$ cat config.mk
export PLATFORM = ihp-sg13g2
export DESIGN_NAME = plataform_scroller
export DESIGN_NICKNAME = d
export VERILOG_FILES = /design/src/rtl/plataform_scroller.sv
export SDC_FILE = /design/constraint.sdc
export NUM_CORES = 1
export LEC_CHECK = 0
export CAP_MARGIN = 30
export CORE_ASPECT_RATIO = 1.5
export CORE_MARGIN = 20
export CORE_UTILIZATION = 58
export DETAILED_ROUTE_END_ITERATION = 6
export DONT_BUFFER_PORTS = 1
export GPL_TIMING_DRIVEN = 0
export PLACE_DENSITY_LB_ADDON = 0.3
export SYNTH_ARGS = -nofsm -noshare
export SYNTH_HDL_FRONTEND = slang
export SYNTH_SLANG_ARGS = --single-unit
$ cat constraint.sdc
create_clock -name clk -period 1.7 [get_ports clk]
set_clock_uncertainty 0.1 [all_clocks]
set_input_delay 0.255 -clock clk [delete_from_list [all_inputs] [get_ports clk]]
set_output_delay 0.255 -clock clk [all_outputs]
set_load 0.005 [all_outputs]
$ cat src/rtl/plataform_scroller.sv
// Vertical platform position generator: NUM_PLAT equally spaced platforms that
// move down one row per divided tick, continuously or as a counted scroll request.
module plataform_scroller #(
  parameter int NUM_PLAT = 4,
  parameter int HEIGHT   = 30,
  parameter int SPACING  = 120,
  parameter int SCREEN_H = 480,
  parameter int TICK_DIV = 840000,
  parameter int CNT_W    = 20
) (
  input  logic                  clk,
  input  logic                  rst,
  input  logic                  scroll_en,
  input  logic                  req_valid,
  input  logic [9:0]            req_amount,
  output logic                  req_ready,
  output logic                  busy,
  output logic                  done,
  input  logic [9:0]            pix_y,
  output logic [10*NUM_PLAT-1:0] plat_start,
  output logic                  plat_hit,
  output logic [3:0]            plat_idx
);

  typedef enum logic [1:0] {
    IDLE   = 2'd0,
    SCROLL = 2'd1,
    DONE   = 2'd2
  } state_t;

  localparam logic [CNT_W-1:0] DIV_LAST    = CNT_W'(TICK_DIV - 1);
  localparam logic [9:0]       SCREEN_LAST = 10'(SCREEN_H - 1);

  state_t                     state_q, state_d;
  logic [CNT_W-1:0]           div_q, div_d;
  logic [9:0]                 rem_q, rem_d;
  logic [NUM_PLAT-1:0][9:0]   start_q, start_d;
  logic                       req_ready_q, req_ready_d;
  logic                       busy_q, busy_d;
  logic                       done_q, done_d;
  logic                       run, tick, step;
  logic [NUM_PLAT-1:0]        hit_vec;

  always_comb begin
    run     = (state_q == SCROLL) || ((state_q == IDLE) && scroll_en);
    tick    = run && (div_q == DIV_LAST);
    div_d   = (!run || tick) ? '0 : div_q + CNT_W'(1);
    state_d = state_q;
    rem_d   = rem_q;
    step    = 1'b0;

    case (state_q)
      IDLE: begin
        // An accepted request restarts the divider and suppresses any coincident continuous step.
        if (req_valid) begin
          div_d = '0;
          if (req_amount != 10'd0) begin
            rem_d   = req_amount;
            state_d = SCROLL;
          end else begin
            state_d = DONE;
          end
        end else if (tick) begin
          step = 1'b1;
        end
      end
      SCROLL: begin
        if (tick) begin
          step  = 1'b1;
          rem_d = rem_q - 10'd1;
          if (rem_q == 10'd1) state_d = DONE;
        end
      end
      DONE:    state_d = IDLE;
      default: state_d = IDLE;
    endcase

    for (int unsigned i = 0; i < NUM_PLAT; i++) begin
      start_d[i] = start_q[i];
      if (step) start_d[i] = (start_q[i] == SCREEN_LAST) ? '0 : start_q[i] + 10'd1;
    end

    req_ready_d = (state_d == IDLE);
    busy_d      = (state_d != IDLE);
    done_d      = (state_d == DONE);
  end

  always_ff @(posedge clk or posedge rst) begin
    if (rst) begin
      state_q     <= IDLE;
      div_q       <= '0;
      rem_q       <= '0;
      req_ready_q <= 1'b1;
      busy_q      <= 1'b0;
      done_q      <= 1'b0;
      for (int unsigned i = 0; i < NUM_PLAT; i++) start_q[i] <= 10'(i * SPACING);
    end else begin
      state_q     <= state_d;
      div_q       <= div_d;
      rem_q       <= rem_d;
      req_ready_q <= req_ready_d;
      busy_q      <= busy_d;
      done_q      <= done_d;
      start_q     <= start_d;
    end
  end

  // Bands are compared in 11 bits so a platform near the bottom never wraps to row 0.
  always_comb begin
    plat_idx = '0;
    for (int unsigned i = 0; i < NUM_PLAT; i++) begin
      hit_vec[i] = ({1'b0, pix_y} >= {1'b0, start_q[i]}) &&
                   ({1'b0, pix_y} <  ({1'b0, start_q[i]} + 11'(HEIGHT)));
    end
    for (int unsigned j = 0; j < NUM_PLAT; j++) begin
      if (hit_vec[NUM_PLAT-1-j]) plat_idx = 4'(NUM_PLAT - 1 - j);
    end
  end

  assign plat_hit   = |hit_vec;
  assign plat_start = start_q;
  assign req_ready  = req_ready_q;
  assign busy       = busy_q;
  assign done       = done_q;

endmodule

# [Word-level counts from Yosys, hierarchy flattened]
# Index checks and enable logic that the tools add are counted.
[op_classes] eq_ne=11 reduce_logical=16 n_addsub=10 n_lt_le_gt_ge=8 muxes=23
[ops] operator="$mux 10" n=7
[ops] operator="$mux 20" n=3
[ops] operator="$add 10x5->11 const B" n=4
[ops] operator="$lt 10x11->1" n=4
[ops] operator="$add 10x1->10 const B" n=4
[ops] operator="$eq 10x9->1 const B" n=4
[ops] operator="$ge 10x10->1" n=4
[ops] operator="$add 20x1->20 const B" n=1
[ops] operator="$eq 20x20->1 const B" n=1
[ops] operator="$pmux 10 s2" n=1
[ops] operator="$mux 4" n=3
[ops] operator="$eq 10x1->1 const B" n=1
[ops] operator="$mux 2" n=5
[ops] operator="$reduce_bool 10->1" n=1
[ops] operator="$sub 10x1->10 const B" n=1
[ops] operator="$logic_and 1x1->1" n=6
[ops] operator="$logic_not 2->1" n=2
[ops] operator="$ne 2x2->1 const B" n=2
[ops] operator="$pmux 2 s2" n=1
[ops] operator="$reduce_and 4->1" n=1
[ops] operator="$reduce_bool 2->1" n=2
[ops] operator="$reduce_or 4->1" n=1
[ops] operator="$eq 2x1->1 const B" n=1
[ops] operator="$eq 2x2->1 const B" n=1
[ops] operator="5 further kinds" n=7
[totals] wordCells=78 inputBits=24 reg_bits=75 output_inout_bits=48

# [Longest topological paths before layout]
# Gate-level depths: netlist of run 1.
[depth] word_depth=8 ltp_mapped=10 mapped_depth_nobuf=8

# [Least setup slack after synthesis of run 1]
# No wires, ideal clock.
[synth_timing] path_kind="register to register" start="register div_q[1]" end="register start_q, in the netlist plat_start[19]" arrival_time_ps=1620 t_required_ps=1476 stages_incl_launch_ff=10 path_slack_ps=-144 path_buffers=1 setup_ps=124 synth_period_minus_slack_ps=1844 cell_sequence="dfrbpq_1 -> and4_1 -> buf_2 -> nand3_1 -> nor4_2 -> and2_1 -> nand4_1 -> nor4_2 -> nand4_1 -> xnor2_1"
[synth_via] elab_chain_len=5
[synth_lines] element="start: declaration" line_no="35" text="logic [CNT_W-1:0] div_q, div_d;"
[synth_lines] element="start signal: assignment" line_no="99" text="div_q <= div_d;"
[synth_lines] element="$eq 20x20->1 *" line_no="46" text="tick = run && (div_q == DIV_LAST);"
[synth_lines] element="$logic_and 1x1->1 *" line_no="46"
[synth_lines] element="$mux 1 *" line_no="63, 68"
[synth_lines] element="$mux 1" line_no="55" text="if (req_valid) begin"
[synth_lines] element="$pmux 1 s2 *" line_no="52" text="case (state_q)"
[synth_lines] element="end signal: assignment" line_no="104" text="start_q <= start_d;"
[synth_lines] element="end: declaration" line_no="37" text="logic [NUM_PLAT-1:0][9:0] start_q, start_d;"
# Every way passes the cells marked *; elsewhere a longest branch is shown, timed or not.
# A chain may end at the register's enable or synchronous reset.

# [Final worst setup path of run 1]
[layout_timing] start="register start_q, in the netlist plat_start[4]" end="output plat_idx[1]"
[layout_via] elab_chain_len=4
[layout_lines] element="$add 10x5->11" line_no="113" text="({1'b0, pix_y} < ({1'b0, start_q[i]} + 11'(HEIGHT)));"
[layout_lines] element="$lt 10x11->1" line_no="113"
[layout_lines] element="$logic_and 1x1->1 *" line_no="112" text="hit_vec[i] = ({1'b0, pix_y} >= {1'b0, start_q[i]}) &&"
[layout_lines] element="$mux 4 *" line_no="116" text="if (hit_vec[NUM_PLAT-1-j]) plat_idx = 4'(NUM_PLAT - 1 - j);"
[layout_lines] element="end: declaration" line_no="22" text="output logic [3:0] plat_idx"
# Marks and branches as above.

==> results.md, run 1 <==
* Hold Path Class: primary input to flop
* Grt total ovfl at 0
* Tapcells at 0
* Worst-Margin Slew at roughly 0.32 ns
* Mapped Cells at 763
* R2r endpoint: plat_start[19]
* Synth-to-layout area growth at 25.7%
* # fillers at a little over 700
* Place WS at -0.570 ns
* Top fanout value on the critical path at 4
* CP endpoint kind: primary output
* Skew-Pair Late Insertion Delay at 0.29 ns
* Fmax at 466 MHz
* Vias in the first global route at 6020
* Inst Count DP at 817
* Placeable Area at between 15000 and 20000 µm²
* WL Metal4 at 3.20 mm
* Initial DRC count at 671
* Commonest cells in the netlist: o21ai_1 (89), nor2_1 (75), dfrbpq_1 (74)
* Antenna violations before repair at 0
* Max-Cap Viols at 0
* H-tree Lvls at 4
* Cell taking the most area after synthesis: dfrbpq_1
* Wire per inst at approximately 27 µm
* Die width at 148 µm
* Final period utilization at 126%
* Syn Std Cell Area at 10100 µm²
* Yosys cell types at 30
* Metal2 wire length at 12.9 mm
* Ys flop type: dfrbpq_1
* Register area share after synthesis at a little over a third
* Final hold viol count at 0
* Layout cell share with drive strength beyond 1 at 16.0%
* Maximum number of pins on one net before global-route repair at 17
* First-pass GRT wire length at ~40 mm
* Number of synthesized register bits at 74
* Unrepaired setup endpoints after global routing: true
* CTS Root Cell: buf_8
* Die height at 201 µm
* Worst Hold Depth at 2
* IO Port Bufs at 0
* Vias at 6525
* Synth top area cells: dfrbpq_1 (36%), o21ai_1 (8.0%), nor2_1 (5.4%)
* CP required at 1.34 ns
* Via/cell ratio at 6.94
* Drt first pass iters at 5
* YS warnings at 1
* DP HPWL at between 15 and 20 mm
* Max clock buf depth at 2
* Mapped Avg Cell Area at 13.2 µm²
* R2r startpoint: div_q[2]
* Final core utilization at about three quarters
* Power, Total at 5260 µW
* P_leak at 0.342 µW
* Clock input transition at the sequential cells of the worst setup and hold paths at 0.03 ns
* Failing checks: max-fanout violations, negative setup slack
* # clock sinks at 74
* Run status: finished with violations
* Drt drc at 0
* Die Footprint at between 20000 and 30000 µm²
* Crit Path Class: flop to primary output
* Startpoint type of the worst setup path: flop
* Crit path DAT at 1.79 ns
* All-Layer GR Usage at 11.6%
* Synth top area share at a little over a third
* Metal3 WL at 9.33 mm
* Cell row count at 41
* R2r setup slk at -0.16 ns
* Post-route ant nets at 0
* ANT cells at 0
* Hold Path Sink: busy
* RePlAce Congestion at 0.538
* Worst rel slew slack at roughly 87%
* Most common cell in the netlist: o21ai_1
* Layout Cells excl Fill at 940
* Starting Density at 60.7%
* Layout Nets at 951
* Reg2reg path depth at 11
* Crit path time final at around 2.1 ns
* Num CTS Buffers at 17
* Final Max Slew Viols at 0
* Final wirelength at 25.5 mm
* Hold Crit Start: req_valid
* Min setup slack post-route at -0.446 ns
* Io pins at 72
* Max-fanout violation count at 1
* Setup-failing EPs final at 24
* CTS tree: done
* VDD IR max at between 0.008 and 0.009 V
* Pwr/cell area at 415 nW/µm²
## worst max-delay path: stages, from the launching register on
cell,delay [ns]
dfrbpq_2,0.20
buf_8,0.09
buf_16,0.07
nor4_2,0.19
buf_2,0.13
xnor2_1,0.09
nand2b_1,0.12
a221oi_1,0.17
o21ai_1,0.10
and3_2,0.12
a21oi_2,0.08
nor2b_2,0.13
## sequential cells by signal, indices dropped and copies added, names as in the netlist
name	flops
rem_q	10
req_ready	1
plat_start	40
done	1
state_q	1
busy	1
div_q	20
## final cells by class
| cell class | instances | area, µm² | share of cell area (%) |
|---|---|---|---|
| clock buffer | 26 | 815 | 6.43 |
| sequential | 74 | 3660 | 28.9 |
| tie | 2 | 14.5 | 0.115 |
| timing repair buffer | 153 | 1440 | 11.4 |
| buffer | 57 | 517 | 4.08 |
| clock inverter | 6 | 32.7 | 0.258 |
| inverter | 49 | 272 | 2.15 |
| multi-input combinational | 573 | 5910 | 46.7 |
## placed cells by master (no fill, tap or decap), types with 22 or more instances in the layout
| cell | netlist | routed |
|---|---|---|
| nand2b_1 | 36 | 35 |
| inv_1 | 49 | 52 |
| a21oi_1 | 55 | 45 |
| nor2_1 | 75 | 66 |
| a22oi_1 | 22 | 22 |
| nand2_1 | 51 | 46 |
| buf_2 | 1 | 40 |
| nand3_1 | 37 | 37 |
| xnor2_1 | 31 | 31 |
| buf_1 | 65 | 156 |
| a221oi_1 | 22 | 22 |
| dfrbpq_1 | 74 | 54 |
| o21ai_1 | 89 | 89 |
## how the worst max path moves through the flow
stage | endpoint | start | slack (ns) | cells after the start
3_3_place_gp | plat_start[19] | div_q[9] | -0.42 | 8
2_1_floorplan | plat_start[19] | div_q[3] | -0.07 | 9
6_report | plat_idx[1] | plat_start[4] | -0.45 | 11
5_1_grt | plat_idx[1] | plat_start[12] | -0.55 | 11
3_5_place_dp | plat_idx[1] | pix_y[6] | -0.57 | 11
4_1_cts | plat_idx[1] | plat_start[3] | -0.40 | 10
## stage by stage
step	cell area [µm²]	hold WS (ns)	setup TNS [ns]
2_1_floorplan	10100	0.159	-0.0698
3_3_place_gp	10100	0.167	-7.22
3_5_place_dp	10500	0.171	-10.67
4_1_cts	12400	0.00157	-2.42
5_1_grt	12700	0.00639	-5.63
6_report	12700	0.0201	-3.11
## routing by layer
layer	GRT usage [%]	part of all wire [%]
Metal2	33.1	51
Metal3	14.8	37
Metal4	1.22	13
Metal5	0	0.25
## power by group
| group | switching (µW) | total, µW | internal [µW] |
|---|---|---|---|
| registers | 89.2 | 2650 | 2560 |
| logic | 297 | 496 | 199 |
| clock network | 636 | 2110 | 1480 |
## cells by family (layout without fill, tap and decap cells)
| kind of cell | Yosys count | in the layout | share of synthesized area [%] |
|---|---|---|---|
| compound gates | 202 | 202 | 20.3 |
| xor+xnor | 49 | 49 | 7.06 |
| buf+inv | 115 | 291 | 7.42 |
| flops | 74 | 74 | 36.0 |
| mux | 8 | 8 | 1.44 |
| other cells | 1 | 2 | 0.0721 |
| simple gates | 314 | 314 | 27.7 |
## repair_timing
action                                  4_1_cts  5_1_grt
gates cloned                                  0        0
hold buffers                                  1        0
setup buffers                                88       30
pin swaps                                    51       44
hold endpoints to repair                      1        0
endpoints found under the setup margin       55       62
resized for setup                           102       47
(Power assumes the default switching activity.)
==> run 2, diff against run 1 <==
Settings changed: SKIP_CTS_REPAIR_TIMING from default to 1.
==> run 2 against run 1 <==
Effect of this change:
- the run still ends with max-fanout violations, negative setup slack unresolved
- flip-flop and latch count unchanged
- critical path depth did not move
- non-clock buffer count is 39 lower
- via count decreased by 4.7%
- cell area shrank 2.6%
- hold slack worse by 0.0040 ns
- combinational power down 1%
- worst setup slack better by 0.012 ns
- die area unchanged
- fmax grew 0.54%
- global-route usage fell by 1.4 points
- largest cell class unchanged
==> results.md, run 2 (synthesis gave the netlist of run 1 again) <==
* Run status: finished with violations
* Failing checks: max-fanout violations, negative setup slack
* Reg2reg path depth at 9
* Die height at a little over 200 µm
* Switching Power at 990 µW
* Vias at 6216
* Switching Fraction at between 10% and 20%
* Seq pwr share at 50.6%
* Die width at 148 µm
* Worst rel slew slack at between 80% and 90%
* Hold Crit Start: req_amount[7]
* IO Port Bufs at 0
* All-Layer GR Usage at just over 10%
* R2r setup slk at -0.25 ns
* CP endpoint kind: primary output
* Num CTS Buffers at 17
* Crit path from: plat_start[21]
* VDD IR max at 0.00849 V
* DP HPWL at 17.4 mm
* Final Max Slew Viols at 0
* Final wirelength at 23.8 mm
* ANT cells at 0
* Crit path time final at ~2.1 ns
* Crit Path Class: flop to primary output
* H-tree Lvls at 4
* Commonest cells after routing, fill and taps aside: buf_1 (125), o21ai_1 (89), nor2_1 (66), dfrbpq_1 (59), inv_1 (52)
* Startpoint type of the worst setup path: flop
* Final period utilization at 126%
* Setup-failing EPs final at 28
* Comb power frac at under 10%
* Cell row count at 41
* Critical Path End: plat_idx[0]
* Max-Cap Viols at 0
* Synth-to-layout area growth at 22.5%
* Drt first pass iters at 5
* Most common cell after layout, fill and taps aside: buf_1
* Clock Power Share at 40.0%
* Layout cell share with drive strength beyond 1 at 15.4%
* Worst-Margin Slew at 0.306 ns
* Grt total ovfl at 0
* Internal power at 4240 µW
* Drt drc at 0
* CTS Root Cell: buf_8
* Antenna violations before repair at 0
* Layout Nets at approximately 910
* Final core utilization at about 74%
* Top fanout value on the critical path at 8
* Starting Density at between 60 and 70%
* Crit path DAT at 1.78 ns
* Max-fanout violation count at 1
* CTS tree: done
* Maximum number of pins on one net before global-route repair at 17
* Via/cell ratio at 6.90
* R2r startpoint: div_q[3]
* Pwr/cell area at 424 nW/µm²
* CP required at 1.34 ns
* R2r endpoint: plat_start[19]
* Max reg flops at 40
* Placeable Area at ~17000 µm²
* P_leak at approximately 0.36 µW
* Vias in the first global route at 5506
* Hold Path Class: primary input to flop
* RePlAce Congestion at 0.538
* Io pins at 72
* Skew-Pair Late Insertion Delay at 0.29 ns
* Post-route ant nets at 0
* Setup TNS at -4.90 ns
* First-pass GRT wire length at 35.0 mm
* Fmax at 468 MHz
* Tapcells at 0
* # fillers at between 700 and 800
* Wire per inst at approximately 26 µm
* Final hold viol count at 0
* # clock sinks at 74
* Max clock buf depth at 2
* Unrepaired setup endpoints after global routing: true
* Initial DRC count at 533
* Min setup slack post-route at -0.435 ns
* Clock input transition at the sequential cells of the worst setup and hold paths at approximately 0.030 ns
* Die Footprint at between 20000 and 30000 µm²
-- run 2: critical path, stage by stage, from the launching register on --
cell,delay (ns)
dfrbpq_2,0.20
buf_8,0.08
buf_8,0.08
nor3_2,0.14
a21oi_2,0.13
buf_8,0.11
a21o_1,0.11
a221oi_1,0.16
o21ai_1,0.11
a21o_1,0.13
o21ai_1,0.13
a21oi_2,0.10
-- run 2: metrics by stage --
| stage | total power (µW) | hold WS (ns) | setup slack, ns | cell area, µm² | instances |
|---|---|---|---|---|---|
| after floorplan | 2960 | 0.159 | -0.0698 | 10100 | 764 |
| after global placement | 3040 | 0.167 | -0.417 | 10100 | 764 |
| after detailed placement | 3090 | 0.171 | -0.570 | 10500 | 817 |
| after CTS | 5200 | -0.00623 | -0.762 | 11300 | 849 |
| after global routing | 5400 | 0.00653 | -0.555 | 12300 | 901 |
| final | 5230 | 0.0160 | -0.435 | 12300 | 901 |
-- run 2: worst min path at each step --
stage / to / slack (ns) / cells past startpoint
global placement: div_q[0] / 0.17 / 1
global route: rem_q[9] / 0.007 / 2
floorplan: div_q[0] / 0.16 / 1
detailed placement: div_q[0] / 0.17 / 1
CTS: rem_q[7] / -0.006 / 2
finish: rem_q[7] / 0.02 / 2
-- run 2: cell type report --
| type | count | area, µm² | area share (%) |
|---|---|---|---|
| inverter | 49 | 272 | 2.21 |
| tie | 2 | 14.5 | 0.118 |
| multi-input combinational | 573 | 5910 | 47.9 |
| buffer | 57 | 524 | 4.25 |
| timing repair buffer | 114 | 1110 | 9.02 |
| sequential | 74 | 3650 | 29.6 |
| clock buffer | 26 | 815 | 6.60 |
| clock inverter | 6 | 32.7 | 0.265 |
-- run 2: per-layer routing --
metal / track usage, % / routed length, µm / up-vias
Metal5: 0 / 45 / -
Metal4: 0.854 / 2820 / 7
Metal3: 13.7 / 8900 / 436
Metal2: 28.5 / 12000 / 2823
Metal1: - / - / 2950
-- run 2: power groups by stage --
stage	Sequential (µW)	Clock, µW	Combinational [µW]
after detailed placement	2670	0	418
after global placement	2670	0	376
final	2650	2090	491
after floorplan	2640	0	316
after CTS	2650	2120	422
after global routing	2670	2200	538
==> run 3, diff against run 2 <==
Settings changed: CORE_UTILIZATION 58 to 50.
Clock period 1.7 ns to 2.4 ns, I/O delays scaled along.
==> run 3 against run 2 <==
Effect of this change:
- the flow finishes with violations (max-fanout violations)
- cell area decreased by 6.8%
- flip-flop and latch count unchanged
- register-to-register slack improved by 0.41 ns
- combinational power decreased by 37%
- via count decreased by 5.5%
- critical endpoint unchanged
- largest cell class unchanged
- largest power group unchanged
==> results.md, run 3 (synthesis gave the netlist of run 1 again) <==
* Final Max Slew Viols at 0
* Final wirelength at roughly 23 mm
* R2r endpoint: plat_start[19]
* Synth-to-layout area growth at 14.2%
* Tapcells at 0
* Max reg flops at 40
* Initial DRC count at 430
* First-pass GRT wire length at 35.9 mm
* Cell row count at 45
* Reg2reg path depth at 9
* H-tree Lvls at 4
* ANT cells at 0
* Startpoint type of the worst setup path: flop
* Worst rel slew slack at 83.9%
* Metal2 wire length at 11.9 mm
* P_leak at 0.568 µW
* Pwr/cell area at around 310 nW/µm²
* WL Metal4 at 1.79 mm
* Io pins at 72
* Final period utilization at a little under 100%
* VDD IR max at 0.0134 V
* Max clock buf depth at 2
* Placeable Area at 19700 µm²
* Min setup slack post-route at 0.0918 ns
* Post-DP Area at ~10000 µm²
* Layout Nets at 875
* Clock input transition at the sequential cells of the worst setup and hold paths at 0.03 ns
* Place WS at -0.0686 ns
* Metal3 WL at 9.07 mm
* CP required at 1.94 ns
* Antenna violations before repair at 0
* R2r startpoint: div_q[0]
* Worst-Margin Slew at 0.404 ns
* Fmax at around 430 MHz
* # clock sinks at between 70 and 80
* Skew-Pair Late Insertion Delay at 0.29 ns
* Vias in the first global route at ~5500
* Die Footprint at 33300 µm²
* IO Port Bufs at 0
* Failing checks: max-fanout violations
* Final hold viol count at 0
* Grt total ovfl at 0
* Hold Path Class: primary input to flop
* Crit path DAT at 1.85 ns
* Setup-failing EPs final at 0
* Worst Hold Depth at 2
* Drt first pass iters at 4
* CTS Root Cell: buf_8
* Commonest cells after routing, fill and taps aside: buf_1 (113), o21ai_1 (89), dfrbpq_1 (74), nor2_1 (72), inv_1 (53)
* Vias at roughly 6000
* Hold Path Sink: rem_q[8]
* Run status: finished with violations
* Wire per inst at 26.7 µm
* Crit Path Class: flop to primary output
* RePlAce Congestion at 0.532
* Post-route ant nets at 0
* CP endpoint kind: primary output
* All-Layer GR Usage at 9.35%
* Die height at 214 µm
* Crit path time final at approximately 2.3 ns
* R2r setup slk at 0.16 ns
* CTS tree: done
* Layout cell share with drive strength beyond 1 at 6.67%
* Starting Density at 51.2%
* Final instance area at 11500 µm²
* Maximum number of pins on one net before global-route repair at 17
* Hold Crit Start: req_amount[8]
* Die width at between 150 and 200 µm
* Most common cell after layout, fill and taps aside: buf_1
* Via/cell ratio at 6.87
* Top fanout value on the critical path at 8
* Drt drc at 0
* Max-Cap Viols at 0
* Max-fanout violation count at 1
* Num CTS Buffers at 17
* DP HPWL at 18.1 mm
* # fillers at approximately 1100
run 3: cell type report:
cell class	instances	area, µm²	share of cell area [%]
buffer	65	483	4.20
clock buffer	17	749	6.52
clock inverter	6	32.7	0.284
inverter	49	270	2.35
multi-input combinational	573	5760	50.1
sequential	74	3630	31.5
tie	2	14.5	0.126
timing repair buffer	69	561	4.88
run 3: metal layers:
layer | share of wire, % | GRT usage [%] | vias to the layer above
Metal5 | 0.013 | 0 | -
Metal4 | 7.9 | 0.372 | 2
Metal3 | 40 | 13.2 | 312
Metal2 | 52 | 25.3 | 2689
Metal1 | - | - | 2874
run 3: worst max-delay path, stage by stage (launching register included):
cell	delay (ns)
dfrbpq_1	0.21
buf_1	0.10
buf_2	0.12
nor3_2	0.15
buf_1	0.12
and2_1	0.12
a221oi_1	0.11
o21ai_1	0.07
nand4_1	0.19
a21o_1	0.16
o21ai_1	0.12
a21oi_2	0.09
run 3: worst max-delay path by stage:
stage	start	slack, ns	end
after floorplan	rst	0.44	busy
after global placement	rst	-0.06	plat_start[19]
after detailed placement	pix_y[6]	-0.07	plat_idx[1]
after CTS	plat_start[4]	-0.12	plat_idx[1]
after global routing	plat_start[21]	-0.01	plat_idx[0]
final	plat_start[21]	0.09	plat_idx[0]
run 3: stage by stage:
stage               total power [µW]  instances  setup TNS [ns]  hold slack (ns)  utilization [%]
finish                          3620        855               0            0.121             58.4
global route                    3730        855         -0.0187           0.0985             58.4
CTS                             3630        841          -0.329           0.0968             57.2
detailed placement              2190        818          -0.139            0.200             53.2
global placement                2160        764           -2.34            0.189             51.2
floorplan                       2090        764               0            0.174                -
run 3: power breakdown:
group | switching [µW] | internal [µW]
clock network | 429 | 1000
registers | 69.4 | 1810
logic | 182 | 126
